==> src/rtl/uart_cmd_pkg.sv <==
// ---------------------------------------------------------------------------
// uart_cmd_pkg
// Shared definitions for the UART command decoder:
//   - ASCII constants used by the command grammar (CR, LF, '0', '9')
//   - decoder state type (IDLE, FREQ)
//   - is_digit() helper for recognising decimal digit bytes
// ---------------------------------------------------------------------------
package uart_cmd_pkg;

  localparam logic [7:0] CHR_CR = 8'h0D;
  localparam logic [7:0] CHR_LF = 8'h0A;
  localparam logic [7:0] CHR_0  = 8'h30;
  localparam logic [7:0] CHR_9  = 8'h39;

  typedef enum logic {
    IDLE = 1'b0,
    FREQ = 1'b1
  } state_t;

  function automatic logic is_digit(input logic [7:0] b);
    return (b >= CHR_0) && (b <= CHR_9);
  endfunction

endpackage

==> src/rtl/uart_cmd_decoder_dec_accum.sv <==
// ---------------------------------------------------------------------------
// dec_accum
// Decimal digit accumulator for the frequency command.
// Ports:
//   clk, rst_n  : clock, asynchronous active-low reset
//   clr         : zero the accumulator and digit count
//   load        : fold 'digit' into the accumulator (acc = acc*10 + digit)
//   digit       : binary value of the incoming decimal digit (0..9)
//   acc         : current accumulated value
//   count       : number of digits accepted so far
//   overflow    : loading 'digit' now would exceed 2^FREQ_W-1
//   too_many    : MAX_DIGITS already accepted; one more would exceed the limit
// Both flags look ahead at the pending digit so the caller can reject it
// before it is ever loaded.
// ---------------------------------------------------------------------------
module dec_accum #(
  parameter int FREQ_W     = 16,
  parameter int MAX_DIGITS = 5,
  parameter int CNT_W      = $clog2(MAX_DIGITS + 1)
) (
  input  logic              clk,
  input  logic              rst_n,
  input  logic              clr,
  input  logic              load,
  input  logic [3:0]        digit,
  output logic [FREQ_W-1:0] acc,
  output logic [CNT_W-1:0]  count,
  output logic              overflow,
  output logic              too_many
);

  // acc*10 + 9 always fits in four extra bits
  localparam int WIDE_W = FREQ_W + 4;

  logic [FREQ_W-1:0] acc_reg, acc_next;
  logic [CNT_W-1:0]  cnt_reg, cnt_next;
  logic [WIDE_W-1:0] wide_sum;

  assign wide_sum = ({4'd0, acc_reg} * WIDE_W'(10)) + WIDE_W'(digit);
  assign overflow = |wide_sum[WIDE_W-1:FREQ_W];
  assign too_many = (cnt_reg == CNT_W'(MAX_DIGITS));

  always_comb begin
    acc_next = acc_reg;
    cnt_next = cnt_reg;
    if (clr) begin
      acc_next = '0;
      cnt_next = '0;
    end else if (load) begin
      acc_next = wide_sum[FREQ_W-1:0];
      cnt_next = cnt_reg + CNT_W'(1);
    end
  end

  always_ff @(posedge clk or negedge rst_n) begin
    if (!rst_n) begin
      acc_reg <= '0;
      cnt_reg <= '0;
    end else begin
      acc_reg <= acc_next;
      cnt_reg <= cnt_next;
    end
  end

  assign acc   = acc_reg;
  assign count = cnt_reg;

endmodule

==> src/rtl/uart_cmd_decoder.sv <==
// ---------------------------------------------------------------------------
// uart_cmd_decoder
// Decodes received UART bytes into
//   - single-letter mode commands (BASE_CHAR+k selects one-hot mode k)
//   - frequency commands: FREQ_CHAR, 1..MAX_DIGITS decimal digits, CR
// Ports:
//   clk, rst_n   : clock, asynchronous active-low reset
//   rx_valid     : one-cycle strobe, rx_data holds a new byte
//   rx_data      : received byte
//   mode         : one-hot mode select (registered)
//   freq_word    : current frequency word (registered)
//   freq_update  : one-cycle pulse when freq_word is loaded
//   cmd_err      : one-cycle pulse on a malformed frequency command
//   busy         : high while a frequency command is in progress
// Optional build macro CMD_TIMEOUT_EN: abort a frequency command with
// cmd_err after TIMEOUT_CYCLES cycles without a received byte.
// ---------------------------------------------------------------------------
module uart_cmd_decoder
  import uart_cmd_pkg::*;
#(
  parameter int                NUM_MODES      = 2,
  parameter int                DEFAULT_MODE   = 0,
  parameter logic [7:0]        BASE_CHAR      = 8'h41,
  parameter logic [7:0]        FREQ_CHAR      = 8'h46,
  parameter int                FREQ_W         = 16,
  parameter logic [FREQ_W-1:0] FREQ_DEFAULT   = FREQ_W'(1000),
  parameter int                MAX_DIGITS     = 5,
  parameter int                TIMEOUT_CYCLES = 1_000_000
) (
  input  logic                 clk,
  input  logic                 rst_n,
  input  logic                 rx_valid,
  input  logic [7:0]           rx_data,
  output logic [NUM_MODES-1:0] mode,
  output logic [FREQ_W-1:0]    freq_word,
  output logic                 freq_update,
  output logic                 cmd_err,
  output logic                 busy
);

  localparam int                   CNT_W    = $clog2(MAX_DIGITS + 1);
  localparam logic [NUM_MODES-1:0] MODE_RST = NUM_MODES'(1) << DEFAULT_MODE;

  // Elaboration-time parameter checks
  if (NUM_MODES < 1 || NUM_MODES > 5) begin : g_bad_num_modes
    $error("uart_cmd_decoder: NUM_MODES must be in 1..5");
  end
  if (DEFAULT_MODE < 0 || DEFAULT_MODE >= NUM_MODES) begin : g_bad_default_mode
    $error("uart_cmd_decoder: DEFAULT_MODE must be < NUM_MODES");
  end
  if (TIMEOUT_CYCLES < 1) begin : g_bad_timeout
    $error("uart_cmd_decoder: TIMEOUT_CYCLES must be >= 1");
  end

  state_t                state_reg, state_next;
  logic [NUM_MODES-1:0]  mode_reg, mode_next;
  logic [FREQ_W-1:0]     freq_word_reg, freq_word_next;
  logic                  freq_update_reg, freq_update_next;
  logic                  cmd_err_reg, cmd_err_next;
  logic                  busy_reg;

  logic                  acc_clr, acc_load, acc_ovf, acc_full;
  logic [FREQ_W-1:0]     acc_val;
  logic [CNT_W-1:0]      acc_cnt;
  logic                  byte_ok;
  logic                  tmo_expire;

  // Per-mode letter match; at most one bit can be set, so the vector
  // itself is the new one-hot mode value.
  logic [NUM_MODES-1:0]  mode_hit;
  genvar gi;
  generate
    for (gi = 0; gi < NUM_MODES; gi++) begin : g_mode_hit
      assign mode_hit[gi] = (rx_data == 8'(BASE_CHAR + gi));
    end
  endgenerate

  // LF is transparent in every state
  assign byte_ok = rx_valid && (rx_data != CHR_LF);

  dec_accum #(
    .FREQ_W     (FREQ_W),
    .MAX_DIGITS (MAX_DIGITS),
    .CNT_W      (CNT_W)
  ) u_accum (
    .clk      (clk),
    .rst_n    (rst_n),
    .clr      (acc_clr),
    .load     (acc_load),
    .digit    (rx_data[3:0]),
    .acc      (acc_val),
    .count    (acc_cnt),
    .overflow (acc_ovf),
    .too_many (acc_full)
  );

`ifdef CMD_TIMEOUT_EN
  localparam int TMO_W = $clog2(TIMEOUT_CYCLES + 1);
  logic [TMO_W-1:0] tmo_cnt_reg, tmo_cnt_next;

  // Counts idle cycles in FREQ; any received byte (LF included) reloads it.
  always_comb begin
    tmo_cnt_next = '0;
    if (state_reg == FREQ && !rx_valid) begin
      tmo_cnt_next = tmo_cnt_reg + TMO_W'(1);
    end
  end

  // A byte in the expiry cycle wins, hence the !rx_valid term.
  assign tmo_expire = (state_reg == FREQ) && !rx_valid &&
                      (tmo_cnt_reg == TMO_W'(TIMEOUT_CYCLES - 1));

  always_ff @(posedge clk or negedge rst_n) begin
    if (!rst_n) begin
      tmo_cnt_reg <= '0;
    end else begin
      tmo_cnt_reg <= tmo_cnt_next;
    end
  end
`else
  assign tmo_expire = 1'b0;
`endif

  always_comb begin
    state_next       = state_reg;
    mode_next        = mode_reg;
    freq_word_next   = freq_word_reg;
    freq_update_next = 1'b0;
    cmd_err_next     = 1'b0;
    acc_clr          = 1'b0;
    acc_load         = 1'b0;
    if (byte_ok) begin
      case (state_reg)
        IDLE: begin
          if (|mode_hit) begin
            mode_next = mode_hit;
          end else if (rx_data == FREQ_CHAR) begin
            acc_clr    = 1'b1;
            state_next = FREQ;
          end
        end
        FREQ: begin
          if (is_digit(rx_data)) begin
            if (acc_ovf || acc_full) begin
              cmd_err_next = 1'b1;
              state_next   = IDLE;
            end else begin
              acc_load = 1'b1;
            end
          end else if (rx_data == CHR_CR && acc_cnt != '0) begin
            freq_word_next   = acc_val;
            freq_update_next = 1'b1;
            state_next       = IDLE;
          end else begin
            // Empty CR or any foreign byte aborts; it is not re-decoded.
            cmd_err_next = 1'b1;
            state_next   = IDLE;
          end
        end
        default: state_next = IDLE;
      endcase
    end else if (tmo_expire) begin
      cmd_err_next = 1'b1;
      state_next   = IDLE;
    end
  end

  always_ff @(posedge clk or negedge rst_n) begin
    if (!rst_n) begin
      state_reg       <= IDLE;
      mode_reg        <= MODE_RST;
      freq_word_reg   <= FREQ_DEFAULT;
      freq_update_reg <= 1'b0;
      cmd_err_reg     <= 1'b0;
      busy_reg        <= 1'b0;
    end else begin
      state_reg       <= state_next;
      mode_reg        <= mode_next;
      freq_word_reg   <= freq_word_next;
      freq_update_reg <= freq_update_next;
      cmd_err_reg     <= cmd_err_next;
      busy_reg        <= (state_next == FREQ);
    end
  end

  assign mode        = mode_reg;
  assign freq_word   = freq_word_reg;
  assign freq_update = freq_update_reg;
  assign cmd_err     = cmd_err_reg;
  assign busy        = busy_reg;

endmodule

==> config.mk <==
export PLATFORM = ihp-sg13g2
export DESIGN_NAME = uart_cmd_decoder
export DESIGN_NICKNAME = d
export VERILOG_FILES = /design/src/rtl/uart_cmd_pkg.sv /design/src/rtl/uart_cmd_decoder_dec_accum.sv /design/src/rtl/uart_cmd_decoder.sv
export SDC_FILE = /design/constraint.sdc
export NUM_CORES = 1
export LEC_CHECK = 0
export BUFFER_PORTS_ARGS = -buffer_cell sg13g2_buf_2
export CORE_MARGIN = 24
export CORE_UTILIZATION = 45
export CTS_BUF_LIST = sg13g2_buf_4
export DETAILED_ROUTE_END_ITERATION = 10
export MAX_ROUTING_LAYER = Metal4
export PLACE_DENSITY = 0.7
export SLEW_MARGIN = 0
export SYNTH_ARGS = -nofsm -noshare
export SYNTH_HDL_FRONTEND = slang
export SYNTH_SLANG_ARGS = --single-unit
==> constraint.sdc <==
create_clock -name clk -period 2.6 [get_ports clk]
set_input_delay 0.52 -clock clk [delete_from_list [all_inputs] [get_ports clk]]
set_output_delay 0.52 -clock clk [all_outputs]
set_load 0.02 [all_outputs]
==> reports/qor.txt, run 1 <==
DR WL/cell - 22.67 um
Peak VDD IR - 0.003182 V
Diode count - 0
Fin crit period - 2.386 ns
Sequential Area - 0.001960 sq mm
Die area - 0.02751 sq mm
CTS sink count - 40
Vias in the first global route - 3,178
Starting Density - 46.88%
Crit path launch type - flop
Area of the mapped netlist - 0.006252 sq mm
I/O Buffers - 31
Post-synth cell types - 33
Worst Hold Launch - freq_word[4]
Clk_skew - 0.009441 ns
Core Footprint - 0.01334 sq mm
Synth Area per Inst - 13.59 sq um
Worst-Margin Slew - 0.3778 ns
CP Capture Type - flop
Lkg Pwr - 443.4 nW
Buf/Inv on CP - 4
Cell area power density - 173.2 mW/mm^2
Detailed Place HPWL - 9079 um
Hold depth - 2
Worst Hold Endpoint - freq_word[4]
Crit path kind - reg2reg
Status - completed
Initial antenna violation count - 0
Placed Cells - 505
CTS tree - done
Max cap viols - 0
Final setup fails - 0
Dpl ws - 0.2818 ns
CTS root buf - buf_4
Kind of cell adding the most delay to the critical path - simple AND/OR/NAND/NOR gates
Final period util - 91.76%
Number of hold violations in the final report - 0
Critical Path Slowest Stage Cell - xor2_1
Dominant cell type by area after synthesis - dfrbpq_1
Synthesis warning total - 1
Worst r2r dst - u_accum.count[1]
Synth top area share - 31.34%
Share of cells above drive strength 1 - 9.884%
Seq/Total Area, Yosys - 31.34%
Area of the multi-input gates - 0.003612 sq mm
Fin area - 0.006561 sq mm
Most area-consuming cells after synthesis - dfrbpq_1 31%, nand2_1 8.1%, o21ai_1 8.1%, xnor2_1 7.4%, xor2_1 3.5%
Final setup margin - 0.2142 ns
RSZ-0062 raised after global routing - no
1st-iter DRT viols - 184
Final std cells w/o fill - 516
Crit Path Max Fanout - 8
Worst path depth - 14
Number of vias per cell - 6.256
R2R depth - 14
Area grow syn2layout - 4.933%
Vias post-DR - 3,228
Cts repair resizes - 0
WL final - 11,700 um
Overflow after GRT - 0
Largest net degree at the start of global routing - 9
Total track usage - 7.872%
Final Total Pwr - 1.136 mW
Top_reg_cell synth - dfrbpq_1
I/O pin count - 32
Global-route wire length before repair - 18,860 um
Worst path required time - 2.70 ns
Worst slew margin - 84.93%
Pre-Repair DR Iteration Count - 4
Reg2reg start - u_accum.acc[7]
# DRC - 0
Fmax - 419.2 MHz
Site Rows - 30
CP arrival - 2.49 ns
Htree depth - 3
Tap cell count - 0
Most common cell after layout, fill and taps aside - nand2_1
Max Slew Vio Count - 0
Worst hold slack - 0.2822 ns
Most frequent cells in the layout - 70 x nand2_1, 56 x o21ai_1, 53 x buf_1
Clock slew at reported path FFs - 0.04 ns
Cell area after placement - 0.006414 sq mm
Clock Latency Late Sink - 0.24 ns
Final core utilization - 49.20%
Syn_nets - 471
Max incr delay on CP - 0.23 ns
Number of routed nets with antenna violations - 0
Gpl congestion - 0.6223
Filler instances - 838
Final TNS setup - 0 ns
Die height - 165.9 um
TritonCTS Buffers - 9
R2r setup slk - 0.21 ns
Min-delay worst type - reg2reg
Clock Tree Buf Depth - 2
Final nets - 529
Max-fanout violation count - 0
Die W - 165.9 um
Cells along the critical path - buf_1 > buf_1 > xor2_1 > nand3_1 > nand3_1 > nor3_1 > nor4_1 > nand3_1 > nor3_1 > a221oi_1 > buf_2 > buf_1 > a21o_1 > a21oi_1
FF+latch count, synth - 40
Mapped Cells - 460
[worst max path at each step]
| stage | startpoint | end | slack [ns] |
|---|---|---|---|
| floorplan | rx_data[3] | u_accum.count[1] | 0.56 |
| global placement | rx_data[3] | u_accum.acc[10] | 0.36 |
| detailed placement | u_accum.acc[8] | u_accum.count[1] | 0.28 |
| CTS | u_accum.acc[8] | u_accum.count[1] | 0.25 |
| global route | u_accum.acc[7] | u_accum.count[1] | 0.04 |
| finish | u_accum.acc[7] | u_accum.count[1] | 0.21 |
[cells by family (layout without fill, tap and decap cells)]
kind of cell	Yosys count	count (layout)	synth area share (%)
multiplexers	10	10	2.902
buffers and inverters	67	123	10.88
AO/OA/AOI/OAI	98	98	15.70
flip-flops	40	40	31.34
AND/OR/NAND/NOR	198	198	28.27
XOR/XNOR	47	47	10.91
[layer usage]
metal | wire (um) | up-vias | global-route usage, %
Metal2 | 6171 | 1474 | 14.18
Metal1 | - | 1690 | -
Metal4 | 314 | 0 | 0.01593
Metal5 | 0 | - | -
Metal3 | 5214 | 64 | 9.077
[report_power, final]
group	switching, mW	internal, mW
clock network	0.145	0.127
registers	0.00156	0.830
logic	0.0206	0.0119
total	0.167	0.969
[worst reg2reg max path: stages, from the launching register on]
cell and delay (ns):
dfrbpq_1 0.21, buf_1 0.16, buf_1 0.16, xor2_1 0.23, nand3_1 0.12, nand3_1 0.09
nor3_1 0.06, nor4_1 0.18, nand3_1 0.23, nor3_1 0.23, a221oi_1 0.14, buf_2 0.13
buf_1 0.12, a21o_1 0.13, a21oi_1 0.07
[layout make-up]
class	instances	share of cell area [%]
multi-input cells	353	55.06
inverters	26	2.157
repair buffers	88	10.92
clock buffers	9	1.991
flip-flops and latches	40	29.87
[Yosys cell counts (2+ instances only)]
library cell	n
nand2_1	70
o21ai_1	56
dfrbpq_1	40
xnor2_1	32
inv_1	26
nand3_1	21
a21oi_1	17
nor2_1	16
xor2_1	15
nor3_1	14
and2_1	12
buf_2	12
nand2b_1	12
or2_1	12
a21o_1	10
buf_1	10
buf_4	10
mux2_1	10
nand4_1	10
buf_8	9
a221oi_1	7
a22oi_1	7
or3_1	6
and3_1	5
nand3b_1	5
nor2b_1	4
nor4_1	4
nand2_2	2
nor4_2	2
[what timing repair did]
item | CTS | global route
hold endpoints to repair | 0 | 0
hold buffers | 0 | 0
endpoints found under the setup margin | 0 | 1
setup buffers | 0 | 2
No activity file was read; power rests on OpenSTA's default activity.
==> run 2: changes to the inputs <==
- CAP_MARGIN: unset -> 15
- MAX_ROUTING_LAYER: Metal4 -> unset
==> reports/qor.txt, run 2 (same netlist as run 1, synthesis figures left out) <==
Total track usage - 5.679%
Final setup fails - 0
CTS sink count - 40
WL final - 11,710 um
Max Slew Vio Count - 0
Worst r2r dst - u_accum.count[1]
Share of cells above drive strength 1 - 9.884%
Switching pwr - 0.1675 mW
Final period util - 90.56%
Tap cell count - 0
Cell Int Power - 0.9686 mW
CP Capture Type - flop
Number of routed nets with antenna violations - 0
Clock Latency Late Sink - 0.24 ns
RSZ-0062 raised after global routing - no
Crit path to - u_accum.count[1]
Placed Cells - 505
I/O Buffers - 31
Fmax - 424.7 MHz
Switching Share - 14.74%
Clk_skew - 0.008085 ns
Peak VDD IR - 0.003183 V
Fin crit period - 2.354 ns
Die W - 165.9 um
Metal2 Routed Length - 6112 um
WL Metal4 - 427 um
Number of hold violations in the final report - 0
Filler instances - 838
1st-iter DRT viols - 160
Number of vias per cell - 6.246
Lkg Pwr - 443.4 nW
Part of the power in the clock network - 24.0%
Cts repair resizes - 0
Cell area power density - 173.2 mW/mm^2
Reg2reg start - u_accum.acc[7]
Most frequent cells in the layout - 70 x nand2_1, 56 x o21ai_1, 53 x buf_1
Area grow syn2layout - 4.933%
Die area - 0.02751 sq mm
Worst slew margin - 84.25%
Most common cell after layout, fill and taps aside - nand2_1
Min-delay worst type - reg2reg
R2R depth - 14
Worst hold slack - 0.2819 ns
Diode count - 0
Largest net degree at the start of global routing - 9
Crit path launch type - flop
Pre-Repair DR Iteration Count - 4
# DRC - 0
CP arrival - 2.46 ns
Global-route wire length before repair - 18,860 um
Final nets - 529
Crit path kind - reg2reg
Seq pwr share - 73.1%
Clock Tree Buf Depth - 2
Final TNS setup - 0 ns
Vias in the first global route - 3,156
Initial antenna violation count - 0
Clock slew at reported path FFs - 0.04 ns
Combinational power share - 2.9%
CTS tree - done
Worst-Margin Slew - 0.3949 ns
TritonCTS Buffers - 9
DR WL/cell - 22.70 um
Final std cells w/o fill - 516
Vias post-DR - 3,223
Core Footprint - 0.01334 sq mm
Htree depth - 3
R2r setup slk - 0.25 ns
Max-fanout violation count - 0
CTS root buf - buf_4
Worst path required time - 2.70 ns
Gpl congestion - 0.5042
Starting Density - 46.88%
Crit Path Max Fanout - 8
Max cap viols - 0
Crit path from - u_accum.acc[7]
Status - completed
Metal3 wire len - 5175 um
Detailed Place HPWL - 9079 um
Site Rows - 30
I/O pin count - 32
Overflow after GRT - 0
Die height - 165.9 um
## run 2: cell counts in the layout (fill, tap and decap cells not counted)
Identical to the previous run, type by type.
## run 2: stage by stage
step	setup WS (ns)	utilization (%)	area, sq um	power, mW
4_1_cts	0.2520	49.07	6545	1.145
3_5_place_dp	0.2818	48.10	6414	0.8748
2_1_floorplan	0.5557	-	6252	0.8572
5_1_grt	0.04339	49.20	6561	1.172
6_report	0.2455	49.20	6561	1.136
3_3_place_gp	0.3596	48.10	6414	0.8735
## run 2: metal layers
| metal | GRT usage [%] | up-vias | share of wire, % |
|---|---|---|---|
| Metal1 | - | 1689 | - |
| Metal5 | 0 | - | 0 |
| Metal2 | 14.12 | 1450 | 52 |
| Metal3 | 9.115 | 84 | 44 |
| Metal4 | 0.01593 | 0 | 3.6 |
## run 2: power groups by stage
stage          logic, mW  registers (mW)  clock network (mW)
2_1_floorplan     0.0152           0.842                   0
3_3_place_gp      0.0317           0.842                   0
3_5_place_dp      0.0329           0.842                   0
4_1_cts           0.0330           0.831               0.281
5_1_grt           0.0365           0.830               0.305
6_report          0.0326           0.831               0.273
## run 2: how the worst min path moves through the flow
stage,cells past startpoint,start,end
2_1_floorplan,2,freq_word[3],freq_word[3]
3_3_place_gp,2,freq_word[4],freq_word[4]
3_5_place_dp,2,freq_word[12],freq_word[12]
4_1_cts,2,freq_word[4],freq_word[4]
5_1_grt,2,freq_word[12],freq_word[12]
6_report,2,freq_word[4],freq_word[4]
## run 2: cell type report
| class | count | area, sq um | share of cell area, % |
|---|---|---|---|
| Sequential cell | 40 | 1960 | 29.87 |
| Clock buffer | 9 | 130.6 | 1.991 |
| Multi-Input combinational cell | 353 | 3612 | 55.06 |
| Inverter | 26 | 141.5 | 2.157 |
| Timing Repair Buffer | 88 | 716.7 | 10.92 |
## run 2: timing repair
item	4_1_cts	5_1_grt
hold buffers	0	0
setup buffers	0	2
setup endpoints to repair	0	1
## run 2: critical path, cell delays in order (launching register included)
cell and delay [ns]:
dfrbpq_1 0.21, buf_1 0.16, buf_1 0.16, xor2_1 0.23, nand3_1 0.12, nand3_1 0.09
nor3_1 0.06, nor4_1 0.17, nand3_1 0.23, nor3_1 0.22, a221oi_1 0.12, buf_2 0.13
buf_1 0.12, a21o_1 0.13, a21oi_1 0.06
==> run 3: changes to the inputs <==
- CORE_ASPECT_RATIO: unset -> 1.75
==> reports/qor.txt, run 3 (same netlist as run 1, synthesis figures left out) <==
Switching pwr - 0.1597 mW
Fin area - 0.006588 sq mm
WL final - 12,320 um
Worst slew margin - 86.91%
Status - completed
Pre-Repair DR Iteration Count - 4
Final period util - 91.15%
CTS sink count - 40
Clock Latency Late Sink - 0.23 ns
Most frequent cells in the layout - 70 x nand2_1, 56 x o21ai_1, 56 x buf_1
Die height - 203.9 um
Clk_skew - 0.007438 ns
Clock slew at reported path FFs - 0.04 ns
Initial antenna violation count - 0
Cell Int Power - 0.9694 mW
R2R depth - 13
Max cap viols - 0
Worst path required time - 2.70 ns
Global-route wire length before repair - 20,090 um
Crit path launch type - flop
Overflow after GRT - 0
Crit Path Max Fanout - 8
Final setup fails - 0
Detailed Place HPWL - 9941 um
Max Slew Vio Count - 0
Max-fanout violation count - 0
Area grow syn2layout - 5.369%
Cts hold-fix bufs - 0
Cts repair resizes - 0
Part of the power in the clock network - 23.4%
CP Capture Type - flop
DR WL/cell - 23.74 um
Fin crit period - 2.370 ns
Crit path from - u_accum.acc[9]
Diode count - 0
Gpl congestion - 0.4862
Most common cell after layout, fill and taps aside - nand2_1
TritonCTS Buffers - 9
Cell area power density - 171.5 mW/mm^2
Final Total Pwr - 1.130 mW
Number of routed nets with antenna violations - 0
Lkg Pwr - 440.6 nW
Reg2reg start - u_accum.acc[9]
Starting Density - 46.57%
RSZ-0062 raised after global routing - no
CTS tree - done
Switching Share - 14.14%
1st-iter DRT viols - 329
# DRC - 0
Die W - 137.1 um
Min-delay worst type - reg2reg
Site Rows - 40
Filler instances - 869
Crit path kind - reg2reg
Post-CTS Setup Bufs - 0
Worst r2r dst - u_accum.acc[6]
Worst Hold Launch - freq_word[7]
CP arrival - 2.47 ns
Vias post-DR - 3,305
Final nets - 532
Worst-Margin Slew - 0.3283 ns
Number of hold violations in the final report - 0
Fmax - 421.9 MHz
Tap cell count - 0
Vias in the first global route - 3,162
Number of vias per cell - 6.368
Htree depth - 3
I/O Buffers - 31
Final TNS setup - 0 ns
Seq pwr share - 73.6%
Hold depth - 2
I/O pin count - 32
R2r setup slk - 0.23 ns
Share of cells above drive strength 1 - 9.827%
Peak VDD IR - 0.003826 V
Total track usage - 6.161%
Worst Hold Endpoint - freq_word[7]
CTS root buf - buf_4
Core Footprint - 0.01343 sq mm
Combinational power share - 3.0%
Die area - 0.02796 sq mm
Largest net degree at the start of global routing - 9
Clock Tree Buf Depth - 2
Cell area after placement - 0.006450 sq mm
[run 3: cell count changes in the layout (fill, tap and decap cells not counted), sizes merged]
cell	previous run	this run
buf	97	100
[run 3: worst max path at each step]
stage	end	slack (ns)	cells past startpoint
finish	u_accum.acc[6]	0.23	13
global route	u_accum.acc[4]	0.05	13
CTS	u_accum.acc[4]	0.22	14
detailed placement	u_accum.acc[4]	0.25	14
global placement	u_accum.acc[4]	0.30	13
floorplan	u_accum.count[1]	0.56	12
[run 3: power groups by stage]
stage / combinational, mW / clock [mW] / sequential (mW)
2_1_floorplan: 0.0152 / 0 / 0.842
3_3_place_gp: 0.0326 / 0 / 0.842
3_5_place_dp: 0.0335 / 0 / 0.842
4_1_cts: 0.0337 / 0.275 / 0.831
5_1_grt: 0.0380 / 0.297 / 0.831
6_report: 0.0335 / 0.264 / 0.832
[run 3: cell type report]
class	instances	area, sq um	area share, %
Clock buffer	9	130.6	1.983
Inverter	26	141.5	2.148
Multi-Input combinational cell	353	3612	54.83
Sequential cell	40	1960	29.74
Timing Repair Buffer	91	743.9	11.29
[run 3: per-layer routing]
metal / wire (um) / track usage, % / up-vias
Metal2: 7184 / 17.94 / 1501
Metal1: - / - / 1705
Metal4: 545 / 0.1452 / 0
Metal5: 0 / 0 / -
Metal3: 4590 / 7.807 / 99
[run 3: critical path, cell delays in order (launching register included)]
cell and delay, ns:
dfrbpq_1 0.27, buf_1 0.20, or2_1 0.14, nand4_1 0.25, a21o_1 0.21, a21o_1 0.13, o21ai_1 0.06, a221oi_1 0.13
or3_1 0.18, a221oi_1 0.16, buf_1 0.17, buf_1 0.16, nand3b_1 0.13, o21ai_1 0.06
[run 3: per-stage QoR]
stage | setup slack [ns] | utilization (%) | instances | hold WS (ns)
after floorplan | 0.5557 | - | 460 | 0.2625
after global placement | 0.3033 | 48.04 | 509 | 0.2719
after detailed placement | 0.2508 | 48.04 | 509 | 0.2764
after CTS | 0.2240 | 49.01 | 518 | 0.2873
after global routing | 0.05109 | 49.07 | 519 | 0.3039
final | 0.2300 | 49.07 | 519 | 0.2813
